File: src/rtl/multi_clock_generator.sv
// Multi-channel programmable clock divider: per-channel tick strobe and 50 % divided clock,
// plus a display-scan counter advanced by the tick of one selected channel.
module multi_clock_generator #(
    parameter int                        NUM_CH       = 3,
    parameter int                        DIV_W        = 27,
    parameter logic [NUM_CH*DIV_W-1:0]   DEFAULT_DIVS = {27'd500000, 27'd50000000, 27'd100000},
    parameter int                        SCAN_CH      = 0,
    parameter int                        CTL_W        = 2
) (
    input  logic              clk,
    input  logic              rst,
    input  logic              en,
    input  logic              clear,
    input  logic              div_wr,
    input  logic [2:0]        div_sel,
    input  logic [DIV_W-1:0]  div_data,
    output logic [NUM_CH-1:0] tick,
    output logic [NUM_CH-1:0] clk_out,
    output logic [CTL_W-1:0]  clk_ctl
);

    for (genvar g = 0; g < NUM_CH; g++) begin : g_ch
        logic [DIV_W-1:0] div_q;
        logic [DIV_W-1:0] cnt_q;
        logic             tick_q;
        logic             lvl_q;
        logic             wr_hit;

        // Selects beyond NUM_CH never match any channel, so such writes are dropped.
        assign wr_hit     = div_wr && (div_sel == 3'(g));
        assign tick[g]    = tick_q;
        assign clk_out[g] = lvl_q;

        always_ff @(posedge clk) begin
            if (rst) begin
                div_q  <= DEFAULT_DIVS[g*DIV_W +: DIV_W];
                cnt_q  <= '0;
                tick_q <= 1'b0;
                lvl_q  <= 1'b0;
            end else begin
                if (wr_hit) begin
                    div_q <= div_data;
                end
                if (clear) begin
                    cnt_q  <= '0;
                    tick_q <= 1'b0;
                    lvl_q  <= 1'b0;
                end else if (wr_hit) begin
                    // A write restarts the period and suppresses a coincident terminal tick.
                    cnt_q  <= '0;
                    tick_q <= 1'b0;
                end else if (!en) begin
                    tick_q <= 1'b0;
                end else if (cnt_q == div_q) begin
                    cnt_q  <= '0;
                    tick_q <= 1'b1;
                    lvl_q  <= ~lvl_q;
                end else begin
                    cnt_q  <= cnt_q + DIV_W'(1);
                    tick_q <= 1'b0;
                end
            end
        end
    end

    // Scan counter follows the registered strobe, so it steps one cycle after the tick.
    always_ff @(posedge clk) begin
        if (rst || clear) begin
            clk_ctl <= '0;
        end else if (en && tick[SCAN_CH]) begin
            clk_ctl <= clk_ctl + CTL_W'(1);
        end
    end

endmodule
File: config.mk
export PLATFORM = ihp-sg13g2
export DESIGN_NAME = multi_clock_generator
export DESIGN_NICKNAME = d
export VERILOG_FILES = /design/src/rtl/multi_clock_generator.sv
export SDC_FILE = /design/constraint.sdc
export NUM_CORES = 1
export LEC_CHECK = 0
export ABC_CLOCK_PERIOD_IN_PS = 2900
export BUFFER_PORTS_ARGS = -buffer_cell sg13g2_buf_2
export CORE_MARGIN = 24
export CORE_UTILIZATION = 50
export DETAILED_ROUTE_END_ITERATION = 10
export PLACE_DENSITY = 0.8
export RECOVER_POWER = 50
export SKIP_CTS_REPAIR_TIMING = 1
export SLEW_MARGIN = 15
export SYNTH_ARGS = -nofsm -noshare
export SYNTH_HDL_FRONTEND = slang
export SYNTH_SLANG_ARGS = --single-unit
File: constraint.sdc
create_clock -name clk -period 2.9 [get_ports clk]
set_clock_uncertainty 0.15 [all_clocks]
set_input_delay 0.58 -clock clk [delete_from_list [all_inputs] [get_ports clk]]
set_output_delay 0.58 -clock clk [all_outputs]
set_load 0.02 [all_outputs]
### After elaboration in Yosys (flattened, before gate mapping)

Index checks and enable logic that the tools add are counted.
Widths: inputs -> output; s select.

| operators by class | value |
|---|---|
| add/sub/neg operators | 4 |
| equal/unequal tests | 5 |
| muxes and demuxes | 6 |
| bitwise logic cells | 7 |
| reductions and logical operators | 16 |

Operators by type and width:

| kind | number |
|---|---|
| $add 27x1->27 const B | 3 |
| $eq 27x27->1 | 3 |
| $mux 27 | 3 |
| $reduce_or 4->1 | 3 |
| $reduce_and 3->1 | 3 |
| $reduce_or 3->1 | 3 |
| $not 1->1 | 7 |
| $logic_and 1x1->1 | 4 |
| $eq 3x1->1 const B | 1 |
| $eq 3x2->1 const B | 1 |
| $logic_not 3->1 | 1 |
| $mux 1 | 3 |
| $add 2x1->2 const B | 1 |
| $reduce_or 2->1 | 1 |
| $logic_or 1x1->1 | 1 |

| word-level totals | value |
|---|---|
| flip-flop bits (word level) | 170 |
| word-level logic and storage cells | 51 |

### Depth between registers and ports, before layout

Gate-level depths: netlist of run 1.

| logic depth | value |
|---|---|
| depth in word-level cells | 4 |
| gate-level depth with buffers | 9 |

### Worst setup path after synthesis of run 1

No wires, ideal clock.

| timing | value |
|---|---|
| kind | in2reg |
| start point | input port rst |
| end point | register g_ch[2].cnt_q[14] |
| setup time | 0.128 ns |
| data arrival time | 1.450 ns |
| path slack | 1.172 ns |
| stages on the path | 7 |
| buffers on the path | 3 |
| cells stage by stage | buf_2 -> or2_1 -> buf_2 -> buf_1 -> nor3_1 -> a22oi_1 -> o21ai_1 |

| between the ends | value |
|---|---|
| longest elaborated chain between the ends | 1 |

Ends and longest elaborated chain:

| what | line | source |
|---|---|---|
| start: declaration | 11 | `input logic rst,` |
| $reduce_or 3->1 (no source line) | - |  |
| end signal: assignment | 59 | `cnt_q <= cnt_q + DIV_W'(1);` |
| end: declaration | 24 | `logic [DIV_W-1:0] cnt_q;` |

Every way passes these cells.
A chain may end at the register's enable or synchronous reset.

### Final worst setup path of run 1

| timing | value |
|---|---|
| start point | register g_ch[1].cnt_q[15] |
| end point | register g_ch[1].cnt_q[18] |

| between the ends | value |
|---|---|
| longest elaborated chain between the ends | 2 |

Ends and longest elaborated chain:

| what | line | source |
|---|---|---|
| start: declaration | 24 |  |
| start signal: assignment | 59 |  |
| $add 27x1->27 or $eq 27x27->1 (tied branches) | 59, 54 |  |
| $mux 27 (*) | 54 | `end else if (cnt_q == div_q) begin` |

Mark *: on every way between the ends. The rest lies on a longest branch, timed or not.

==> impl_metrics.prom, run 1 <==
# TYPE chip_impl_metric gauge
chip_impl_metric{name="post_synth_instance_area",unit="µm²"} 16700
chip_impl_metric{name="cts_num_sinks",unit=""} 170
chip_impl_metric{name="initial_core_util",unit=""} 0.516
chip_impl_metric{name="achievable-frequency",unit="MHz"} 466
chip_impl_metric{name="post_route_antenna_net_violation_count",unit=""} 0
chip_impl_metric{name="drtPass1Iterations",unit=""} 4
chip_impl_metric{name="worst_r2r_path_depth",unit=""} 7
chip_impl_metric{name="final_nets",unit=""} 1260
chip_impl_info{name="violations",value="max-fanout violations"} 1
chip_impl_metric{name="ys_seq_area_frac",unit=""} 0.498
chip_impl_info{name="holdCritPathClass",value="reg -> reg"} 1
chip_impl_metric{name="port-buffer-count",unit=""} 42
chip_impl_metric{name="report.final.hold_viol_count",unit=""} 0
chip_impl_metric{name="tritoncts_buffers",unit=""} 49
chip_impl_metric{name="antenna-diode-count",unit=""} 0
chip_impl_metric{name="num_vias",unit=""} 7182
chip_impl_info{name="clock_tree.root_cell",value="buf_8"} 1
chip_impl_metric{name="fill_cells",unit=""} 1684
chip_impl_metric{name="dp.final_hpwl",unit="mm"} 25.5
chip_impl_metric{name="rows",unit=""} 47
chip_impl_metric{name="slew_headroom",unit=""} 0.789
chip_impl_metric{name="detail_route.wl_per_cell",unit="µm"} 26.6
chip_impl_metric{name="cts_htree_levels",unit=""} 5
chip_impl_metric{name="fin_crit",unit="ns"} 2.14
chip_impl_metric{name="remaining_drc_errors",unit=""} 0
chip_impl_info{name="worstHoldEndpoint",value="g_ch[2].div_q[23]"} 1
chip_impl_metric{name="die-height",unit="µm"} 231
chip_impl_metric{name="routed_wirelength",unit="mm"} 32.8
chip_impl_metric{name="drv_slew",unit=""} 0
chip_impl_metric{name="tap_cell_count",unit=""} 0
chip_impl_metric{name="grt_first_pass_wirelength",unit="mm"} 50.5
chip_impl_metric{name="syn_area_per_cell",unit="µm²"} 16.7
chip_impl_info{name="cp-start-kind",value="register"} 1
chip_impl_metric{name="max_fanout_violation_count",unit=""} 1
chip_impl_metric{name="setup-tns-final",unit="ns"} 0
chip_impl_metric{name="power.leakage",unit="µW"} 0.909
chip_impl_metric{name="synth_cells",unit=""} 999
chip_impl_metric{name="maxCapViolations",unit=""} 0
chip_impl_info{name="cts_tree",value="done"} 1
chip_impl_metric{name="hold_ws",unit="ns"} 0.155
chip_impl_metric{name="gr-usage-all-layers",unit=""} 0.0818
chip_impl_info{name="setup.worst_path.class",value="reg -> reg"} 1
chip_impl_metric{name="grt_antenna_before_repair",unit=""} 0
chip_impl_metric{name="worstSkewPairLatency",unit="ns"} 0.37
chip_impl_metric{name="routed_via_density",unit=""} 5.82
chip_impl_metric{name="yosysWarnings",unit=""} 1
chip_impl_info{name="ys.flop_type",value="dfrbpq_1"} 1
chip_impl_metric{name="postSynthRegisterBits",unit=""} 170
chip_impl_metric{name="finalSetupViolations",unit=""} 0
chip_impl_metric{name="area_delta_synth_final",unit="%"} 16.0
chip_impl_metric{name="die-area",unit="µm²"} 53300
chip_impl_metric{name="largest_net_degree_at_the_start_of_global_routing",unit=""} 17
chip_impl_metric{name="r2r_setup_slack",unit="ns"} 0.76
chip_impl_metric{name="routabilityCongestion",unit=""} 0.484
chip_impl_metric{name="pwr_density_cell",unit="nW/µm²"} 297
chip_impl_metric{name="layout-drive-gt1-share",unit=""} 0.0754
chip_impl_info{name="worst_r2r_endpoint",value="g_ch[1].cnt_q[18]"} 1
chip_impl_metric{name="ios",unit=""} 43
chip_impl_metric{name="clock_tree.buffer_depth",unit=""} 3
chip_impl_metric{name="max_slew.worst_pin.slew",unit="ns"} 0.528
chip_impl_metric{name="horizontal_die_dimension",unit="µm"} 231
chip_impl_info{name="endpoint_kind",value="register"} 1
chip_impl_metric{name="min_delay_path_depth",unit=""} 2
chip_impl_metric{name="ir_worst_vdd",unit="V"} 0.00908
chip_impl_metric{name="clk_pin_slew",unit="ns"} 0.03
chip_impl_metric{name="cp_data_required_time",unit="ns"} 3.00
chip_impl_info{name="run_status",value="finished with violations"} 1
chip_impl_metric{name="final-seq-area",unit="µm²"} 8330
chip_impl_metric{name="core_area",unit="µm²"} 32400
chip_impl_info{name="worstReg2RegStart",value="g_ch[1].cnt_q[15]"} 1
chip_impl_info{name="hold_path_startpoint",value="g_ch[2].div_q[23]"} 1
chip_impl_metric{name="timing.final.crit_share",unit=""} 0.739
chip_impl_metric{name="detail_route.iter0.violations",unit=""} 459
chip_impl_metric{name="via_count_of_the_first_global_routing_pass",unit=""} 7296
chip_impl_info{name="setup_repair_after_global_routing_missed_its_margin",value="no"} 1
chip_impl_metric{name="grt_remaining_overflow",unit=""} 0
chip_impl_metric{name="cp_max_fo",unit=""} 8
chip_impl_metric{name="yosys.cell_types.count",unit=""} 34
chip_impl_metric{name="multiInputGateArea",unit="µm²"} 7390
chip_impl_metric{name="cp.arrival",unit="ns"} 2.25
## cell usage in the layout (no fill, tap or decap), types with 33 or more instances in the layout
| cell | synthesis | layout |
|---|---|---|
| dfrbpq_1 | 170 | 170 |
| tiehi | 1 | 170 |
| nand2_1 | 150 | 150 |
| xnor2_1 | 93 | 93 |
| a21oi_1 | 71 | 71 |
| buf_1 | 46 | 67 |
| nor2_1 | 66 | 66 |
| nand3_1 | 44 | 44 |
| nand4_1 | 44 | 44 |
| xor2_1 | 38 | 38 |
| inv_1 | 23 | 33 |
| buf_8 | 5 | 33 |
## synthesized netlist by cell type (23+ instances only)
master | number | share of area
nand3_1 | 44 | 0.024
nor2_1 | 66 | 0.029
nand2_1 | 150 | 0.065
inv_1 | 23 | 0.0075
buf_1 | 46 | 0.020
xor2_1 | 38 | 0.033
nand4_1 | 44 | 0.029
o21ai_1 | 28 | 0.015
buf_2 | 35 | 0.019
mux2_1 | 27 | 0.029
dfrbpq_1 | 170 | 0.50
a21oi_1 | 71 | 0.039
xnor2_1 | 93 | 0.081
or2_1 | 30 | 0.016
## worst max path at each step
| stage | cells after the start | end | start |
|---|---|---|---|
| finish | 7 | g_ch[1].cnt_q[18] | g_ch[1].cnt_q[15] |
| CTS | 7 | g_ch[1].cnt_q[18] | g_ch[1].cnt_q[15] |
| floorplan | 7 | g_ch[2].cnt_q[14] | rst |
| global route | 7 | g_ch[1].cnt_q[12] | g_ch[1].cnt_q[17] |
| detailed placement | 8 | g_ch[2].cnt_q[8] | div_wr |
| global placement | 8 | g_ch[2].cnt_q[8] | div_wr |
## per-stage QoR
| stage | instances | cell area, µm² | setup WS [ns] | utilization | power (µW) |
|---|---|---|---|---|---|
| 3_3_place_gp | 1174 | 17900 | 0.784 | 0.552 | 3370 |
| 4_1_cts | 1233 | 19400 | 0.781 | 0.600 | 5770 |
| 5_1_grt | 1233 | 19400 | 0.583 | 0.599 | 5900 |
| 3_5_place_dp | 1174 | 17900 | 0.753 | 0.552 | 3370 |
| 6_report | 1233 | 19400 | 0.756 | 0.599 | 5760 |
| 2_1_floorplan | 1168 | 17900 | 1.17 | - | 3300 |
## area by class of cell
type / instances / area share
Multi-Input combinational cell: 713 / 0.381
Timing Repair Buffer: 98 / 0.0396
Tie cell: 170 / 0.0636
Clock buffer: 49 / 0.0775
Inverter: 23 / 0.00645
Clock inverter: 10 / 0.00281
Sequential cell: 170 / 0.429
## worst max-delay path, cell delays in order, from the launching register on
cell and delay [ns]:
dfrbpq_1 0.26, xnor2_1 0.13, nand4_1 0.16, nor4_1 0.19, nand4_1 0.37, o21ai_1 0.44, buf_1 0.25, nor2_1 0.08
## metal layers
layer,share of wire,up-vias,GRT usage,routed length (µm)
Metal2,0.52,3177,0.204,17100
Metal4,0.056,9,0.00684,1840
Metal5,0.0018,-,0,60
Metal3,0.42,230,0.125,13800
Metal1,-,3766,-,-
## sequential cells by signal, summed over array words and instances, names as in the netlist
name	flops
g_ch.tick_q	3
g_ch.lvl_q	3
g_ch.div_q	81
clk_ctl	2
g_ch.cnt_q	81
## cell families after synthesis
family,after synthesis,share of synthesized area
mux,27,0.0293
xor+xnor,131,0.114
buf+inv,115,0.0587
other cells,1,0.000434
compound gates,121,0.0688
simple gates,434,0.231
flops,170,0.498
## where the power goes
part           internal (µW)  switching (µW)  total, µW
sequential              3160            13.6       3170
clock                   1650             764       2410
combinational           52.9             122        175
No activity file was read; power rests on OpenSTA's default activity.
==> inputs of run 2 (changes only) <==
- ABC_CLOCK_PERIOD_IN_PS: 2900 -> 2100
- clock period: 2.9 -> 2.1 ns (I/O delays scaled with it)
==> run 2 against run 1 <==
Worst setup slack lost 0.47 ns. Register-to-register slack got worse by 0.47 ns. First-iteration DRC count shrank 5.0%. Hold slack got worse by 0.045 ns. Critical path depth unchanged. The run still ends with max-fanout violations unresolved. Sequential power rose by 38%. Count of clock-buffer cells in the layout did not move. Clock power rose by 39%. Global-route usage up 0.087 points. Core utilization grew 0.52 points. Maximum frequency is 18% higher.
==> impl_metrics.prom, run 2 (synthesis gave the netlist of run 1 again) <==
# TYPE chip_impl_metric gauge
chip_impl_info{name="run_status",value="finished with violations"} 1
chip_impl_info{name="violations",value="max-fanout violations"} 1
chip_impl_info{name="worstReg2RegStart",value="g_ch[0].cnt_q[17]"} 1
chip_impl_metric{name="max_fanout_violation_count",unit=""} 1
chip_impl_metric{name="grt_antenna_before_repair",unit=""} 0
chip_impl_metric{name="area_delta_synth_final",unit="%"} 17.0
chip_impl_metric{name="grt_remaining_overflow",unit=""} 0
chip_impl_metric{name="dp.final_hpwl",unit="mm"} 26.0
chip_impl_metric{name="via_count_of_the_first_global_routing_pass",unit=""} 7296
chip_impl_metric{name="clock_tree.buffer_depth",unit=""} 3
chip_impl_metric{name="cp_data_required_time",unit="ns"} 2.19
chip_impl_metric{name="drv_slew",unit=""} 0
chip_impl_info{name="worstHoldEndpoint",value="g_ch[2].div_q[19]"} 1
chip_impl_metric{name="post_route_antenna_net_violation_count",unit=""} 0
chip_impl_metric{name="core_area",unit="µm²"} 32400
chip_impl_metric{name="placed_area",unit="µm²"} 18000
chip_impl_metric{name="die-area",unit="µm²"} 53300
chip_impl_metric{name="design_area",unit="µm²"} 19600
chip_impl_metric{name="slew_headroom",unit=""} 0.756
chip_impl_metric{name="cts_num_sinks",unit=""} 170
chip_impl_info{name="hold_path_startpoint",value="div_data[19]"} 1
chip_impl_metric{name="worst_r2r_path_depth",unit=""} 7
chip_impl_metric{name="remaining_drc_errors",unit=""} 0
chip_impl_info{name="most-common-layout-cells",value="dfrbpq_1, tiehi, nand2_1"} 1
chip_impl_metric{name="achievable-frequency",unit="MHz"} 550
chip_impl_metric{name="power.leakage",unit="µW"} 0.905
chip_impl_metric{name="worstSkewPairLatency",unit="ns"} 0.38
chip_impl_metric{name="tap_cell_count",unit=""} 0
chip_impl_info{name="holdCritPathClass",value="in -> reg"} 1
chip_impl_info{name="cp-start-kind",value="register"} 1
chip_impl_info{name="setup_repair_after_global_routing_missed_its_margin",value="no"} 1
chip_impl_metric{name="horizontal_die_dimension",unit="µm"} 231
chip_impl_metric{name="clk_pin_slew",unit="ns"} 0.03
chip_impl_info{name="clock_tree.root_cell",value="buf_8"} 1
chip_impl_metric{name="routed_via_density",unit=""} 5.82
chip_impl_metric{name="detail_route.iter0.violations",unit=""} 436
chip_impl_metric{name="drtPass1Iterations",unit=""} 5
chip_impl_metric{name="routed_wirelength",unit="mm"} 33.3
chip_impl_metric{name="r2r_setup_slack",unit="ns"} 0.28
chip_impl_metric{name="cts_htree_levels",unit=""} 5
chip_impl_metric{name="pwr_density_cell",unit="nW/µm²"} 409
chip_impl_info{name="biggest_regs",value="g_ch.cnt_q: 81 flops, g_ch.div_q: 81 flops"} 1
chip_impl_metric{name="fin_crit",unit="ns"} 1.82
chip_impl_metric{name="min_delay_path_depth",unit=""} 3
chip_impl_metric{name="die-height",unit="µm"} 231
chip_impl_metric{name="cp.arrival",unit="ns"} 1.90
chip_impl_metric{name="detail_route.wl_per_cell",unit="µm"} 26.6
chip_impl_metric{name="initial_core_util",unit=""} 0.516
chip_impl_metric{name="layout-drive-gt1-share",unit=""} 0.0817
chip_impl_metric{name="timing.final.crit_share",unit=""} 0.866
chip_impl_metric{name="num_vias",unit=""} 7271
chip_impl_metric{name="ir_worst_vdd",unit="V"} 0.0239
chip_impl_info{name="setup.worst_path.class",value="reg -> reg"} 1
chip_impl_metric{name="placedCellCount",unit=""} 1190
chip_impl_metric{name="cp_max_fo",unit=""} 8
chip_impl_metric{name="number_of_non_filler_instances_in_the_completed_layout",unit=""} 1249
chip_impl_metric{name="finalSetupViolations",unit=""} 0
chip_impl_info{name="cts_tree",value="done"} 1
chip_impl_metric{name="final_nets",unit=""} 1276
chip_impl_metric{name="power.total",unit="µW"} 7990
chip_impl_metric{name="maxCapViolations",unit=""} 0
chip_impl_metric{name="largest_net_degree_at_the_start_of_global_routing",unit=""} 17
chip_impl_metric{name="port-buffer-count",unit=""} 42
chip_impl_info{name="endpoint_kind",value="register"} 1
chip_impl_metric{name="grt_first_pass_wirelength",unit="mm"} 51.1
chip_impl_metric{name="gr-usage-all-layers",unit=""} 0.0827
chip_impl_metric{name="tritoncts_buffers",unit=""} 49
chip_impl_metric{name="setup-tns-final",unit="ns"} 0
chip_impl_metric{name="fill_cells",unit=""} 1648
chip_impl_metric{name="report.final.hold_viol_count",unit=""} 0
chip_impl_metric{name="max_slew.worst_pin.slew",unit="ns"} 0.613
chip_impl_metric{name="ios",unit=""} 43
chip_impl_metric{name="routabilityCongestion",unit=""} 0.504
chip_impl_metric{name="antenna-diode-count",unit=""} 0
chip_impl_metric{name="utilization",unit=""} 0.604
chip_impl_info{name="worst_r2r_endpoint",value="g_ch[0].cnt_q[5]"} 1
chip_impl_metric{name="rows",unit=""} 47
run 2: where the power goes:
part           total [µW]  internal, µW  switching [µW]
clock                3360          2270            1080
combinational         253          78.8             174
sequential           4380          4360            19.7
total                7990          6720            1280
run 2: critical path, cell delays in order, from the launching register on:
cell      delay, ns
dfrbpq_1       0.29
xnor2_1        0.14
nand4_1        0.17
nor4_2         0.23
nand2_1        0.20
o21ai_1        0.25
buf_1          0.19
a221oi_1       0.06
run 2: per-layer routing:
| layer | wire length [µm] | vias up | track usage | share of wire |
|---|---|---|---|---|
| Metal5 | 3 | - | 0 | 0.000090 |
| Metal4 | 1250 | 2 | 0.00354 | 0.037 |
| Metal1 | - | 3793 | - | - |
| Metal3 | 13900 | 183 | 0.123 | 0.42 |
| Metal2 | 18100 | 3293 | 0.214 | 0.54 |
run 2: layout make-up:
class / instances / area, µm² / area share
clock buffer: 49 / 1500 / 0.0769
sequential: 170 / 8330 / 0.426
clock inverter: 10 / 54.4 / 0.00278
tie: 170 / 1230 / 0.0631
multi-input combinational: 713 / 7400 / 0.378
timing repair buffer: 114 / 924 / 0.0472
inverter: 23 / 125 / 0.00640
run 2: worst max path at each step:
stage                                  from           endpoint  slack, ns
after floorplan                         rst  g_ch[2].cnt_q[14]       0.53
after global placement    g_ch[0].cnt_q[10]   g_ch[0].cnt_q[5]       0.28
after detailed placement             div_wr   g_ch[1].div_q[5]       0.10
after CTS                 g_ch[0].cnt_q[17]   g_ch[0].cnt_q[2]       0.28
after global routing      g_ch[0].cnt_q[10]   g_ch[0].cnt_q[2]       0.13
final                     g_ch[0].cnt_q[17]   g_ch[0].cnt_q[5]       0.28
run 2: metrics by stage:
| stage | hold WS [ns] | setup WS, ns |
|---|---|---|
| CTS | 0.0805 | 0.280 |
| finish | 0.110 | 0.281 |
| detailed placement | 0.153 | 0.101 |
| floorplan | 0.134 | 0.532 |
| global placement | 0.146 | 0.277 |
| global route | 0.0887 | 0.131 |
==> inputs of run 3 (changes only) <==
- CORE_UTILIZATION: 50 -> 59
==> run 3 against run 2 <==
The flow still finishes with violations (max-fanout violations). First-iteration DRC count increased by 4.4%. Cell count did not move. Design area decreased by 0.24%. Register-to-register slack is essentially flat. Global-route usage increased by 0.95 points. Critical path type unchanged. Critical endpoint is now g_ch[2].cnt_q[11]. Largest power group unchanged.
==> impl_metrics.prom, run 3 (synthesis gave the netlist of run 1 again) <==
# TYPE chip_impl_metric gauge
chip_impl_metric{name="detail_route.wl_per_cell",unit="µm"} 25.7
chip_impl_info{name="holdCritPathClass",value="in -> reg"} 1
chip_impl_metric{name="drv_slew",unit=""} 0
chip_impl_metric{name="power.leakage",unit="µW"} 0.599
chip_impl_info{name="most-common-layout-cells",value="dfrbpq_1, tiehi, nand2_1"} 1
chip_impl_metric{name="ir_worst_vdd",unit="V"} 0.00832
chip_impl_metric{name="rows",unit=""} 43
chip_impl_metric{name="layout-drive-gt1-share",unit=""} 0.0761
chip_impl_metric{name="achievable-frequency",unit="MHz"} 548
chip_impl_metric{name="cp.arrival",unit="ns"} 1.93
chip_impl_info{name="run_status",value="finished with violations"} 1
chip_impl_info{name="clock_tree.root_cell",value="buf_8"} 1
chip_impl_metric{name="worstSetupPathDepth",unit=""} 7
chip_impl_info{name="biggest_regs",value="g_ch.cnt_q: 81 flops, g_ch.div_q: 81 flops"} 1
chip_impl_metric{name="area_delta_synth_final",unit="%"} 16.7
chip_impl_info{name="cp-start-kind",value="register"} 1
chip_impl_metric{name="report.final.hold_viol_count",unit=""} 0
chip_impl_metric{name="clk_pin_slew",unit="ns"} 0.03
chip_impl_metric{name="clock_tree.buffer_depth",unit=""} 3
chip_impl_metric{name="num_vias",unit=""} 7355
chip_impl_metric{name="remaining_drc_errors",unit=""} 0
chip_impl_metric{name="die-height",unit="µm"} 216
chip_impl_metric{name="maxCapViolations",unit=""} 0
chip_impl_metric{name="preCtsSetupSlack",unit="ns"} 0.219
chip_impl_metric{name="switching_power_as_a_share_of_total_power",unit=""} 0.158
chip_impl_metric{name="largest_net_degree_at_the_start_of_global_routing",unit=""} 17
chip_impl_metric{name="comb_power_share",unit=""} 0.031
chip_impl_info{name="worstPathCellList",value="xnor2_1 -> nand4_1 -> nor4_1 -> and2_1 -> a21o_1 -> buf_1 -> nor2_1"} 1
chip_impl_metric{name="cts_num_sinks",unit=""} 170
chip_impl_metric{name="setup-tns-final",unit="ns"} 0
chip_impl_metric{name="critical_path.n_buffers_inverters",unit=""} 1
chip_impl_metric{name="routabilityCongestion",unit=""} 0.494
chip_impl_metric{name="timing.critical_path.slowest_cell_delay",unit="ns"} 0.33
chip_impl_metric{name="horizontal_die_dimension",unit="µm"} 216
chip_impl_metric{name="grt_antenna_before_repair",unit=""} 0
chip_impl_metric{name="post_route_antenna_net_violation_count",unit=""} 0
chip_impl_metric{name="ios",unit=""} 43
chip_impl_metric{name="detail_route.iter0.violations",unit=""} 455
chip_impl_metric{name="antenna-diode-count",unit=""} 0
chip_impl_metric{name="power.total",unit="µW"} 7970
chip_impl_metric{name="grt_remaining_overflow",unit=""} 0
chip_impl_info{name="crit_slowest_cell",value="nor4_1"} 1
chip_impl_metric{name="hold_ws",unit="ns"} 0.103
chip_impl_metric{name="slew_headroom",unit=""} 0.747
chip_impl_metric{name="worst_r2r_path_depth",unit=""} 7
chip_impl_metric{name="grt_first_pass_wirelength",unit="mm"} 50.6
chip_impl_metric{name="finalSetupViolations",unit=""} 0
chip_impl_metric{name="worstSkewPairLatency",unit="ns"} 0.37
chip_impl_metric{name="pwr_density_cell",unit="nW/µm²"} 408
chip_impl_metric{name="multiInputGateArea",unit="µm²"} 7390
chip_impl_metric{name="tritoncts_buffers",unit=""} 49
chip_impl_info{name="endpoint_kind",value="register"} 1
chip_impl_metric{name="power.internal",unit="µW"} 6710
chip_impl_metric{name="final_nets",unit=""} 1276
chip_impl_info{name="cts_tree",value="done"} 1
chip_impl_metric{name="final-seq-area",unit="µm²"} 8330
chip_impl_metric{name="max_slew.worst_pin.slew",unit="ns"} 0.634
chip_impl_info{name="setup_repair_after_global_routing_missed_its_margin",value="no"} 1
chip_impl_metric{name="sequentialPowerShare",unit=""} 0.550
chip_impl_metric{name="dp.final_hpwl",unit="mm"} 24.5
chip_impl_metric{name="routed_wirelength",unit="mm"} 32.0
chip_impl_metric{name="drtPass1Iterations",unit=""} 5
chip_impl_metric{name="gr-usage-all-layers",unit=""} 0.0922
chip_impl_metric{name="clockPowerShare",unit=""} 0.420
chip_impl_info{name="worst_path_dominant_cell_family",value="simple AND/OR/NAND/NOR gates"} 1
chip_impl_metric{name="routed_via_density",unit=""} 5.89
chip_impl_info{name="violations",value="max-fanout violations"} 1
chip_impl_metric{name="cp_data_required_time",unit="ns"} 2.20
chip_impl_metric{name="fill_cells",unit=""} 1215
chip_impl_metric{name="die-area",unit="µm²"} 46800
chip_impl_metric{name="tap_cell_count",unit=""} 0
chip_impl_metric{name="postLayoutSetupSlackWorst",unit="ns"} 0.276
chip_impl_metric{name="switchingPower",unit="µW"} 1260
chip_impl_metric{name="cp_max_fo",unit=""} 8
chip_impl_metric{name="timing.final.crit_share",unit=""} 0.868
chip_impl_metric{name="max_fanout_violation_count",unit=""} 1
chip_impl_metric{name="core_area",unit="µm²"} 27300
chip_impl_info{name="setup.worst_path.class",value="reg -> reg"} 1
chip_impl_metric{name="port-buffer-count",unit=""} 42
chip_impl_metric{name="min_delay_path_depth",unit=""} 3
chip_impl_metric{name="via_count_of_the_first_global_routing_pass",unit=""} 7324
chip_impl_metric{name="fin_crit",unit="ns"} 1.82
chip_impl_metric{name="initial_core_util",unit=""} 0.612
chip_impl_metric{name="cts_htree_levels",unit=""} 5
run 3: changes by cell type in the layout (fill, tap and decap cells not counted):
cell	change
buf_2	-3
nor4_2	-1
buf_8	-1
buf_4	-2
nor4_1	+1
buf_1	+6
run 3: power by group through the flow:
stage | Sequential (µW) | Clock [µW] | Combinational [µW]
after global routing | 4380 | 3520 | 272
after CTS | 4380 | 3370 | 238
after global placement | 4420 | 0 | 231
after floorplan | 4410 | 0 | 153
after detailed placement | 4420 | 0 | 234
final | 4380 | 3340 | 244
run 3: layer usage:
metal   global-route usage  routed length (µm)  vias up
Metal3               0.138               13400      265
Metal5                   0                   4        -
Metal2               0.241               17200     3295
Metal1                   -                   -     3792
Metal4            0.000923                1460        3
run 3: final cells by class:
| cell class | count | share of cell area |
|---|---|---|
| timing repair buffer | 114 | 0.0455 |
| clock inverter | 10 | 0.00279 |
| tie | 170 | 0.0632 |
| multi-input combinational | 713 | 0.378 |
| sequential | 170 | 0.427 |
| inverter | 23 | 0.00641 |
| clock buffer | 49 | 0.0771 |
run 3: worst register-to-register path, delay by kind of cell, from the launching register on:
| family | cells | stage delay [ns] |
|---|---|---|
| xor+xnor | 1 | 0.14 |
| compound gates | 1 | 0.22 |
| buf+inv | 1 | 0.20 |
| simple gates | 4 | 0.74 |
| flops | 1 | 0.26 |
run 3: worst paths after layout:
path	to	start	slack [ns]
worst max-delay path	g_ch[2].cnt_q[11]	g_ch[2].cnt_q[14]	0.28
worst min-delay path	g_ch[0].div_q[21]	div_data[21]	0.10
worst max register to register	g_ch[2].cnt_q[11]	g_ch[2].cnt_q[14]	0.28
worst min register to register	g_ch[2].div_q[3]	g_ch[2].div_q[3]	0.16
run 3: metrics by stage:
stage	instance area, µm²	utilization	instances
detailed placement	18000	0.659	1190
global route	19500	0.715	1249
CTS	19600	0.716	1249
global placement	18000	0.659	1190
finish	19500	0.715	1249
floorplan	17900	-	1168
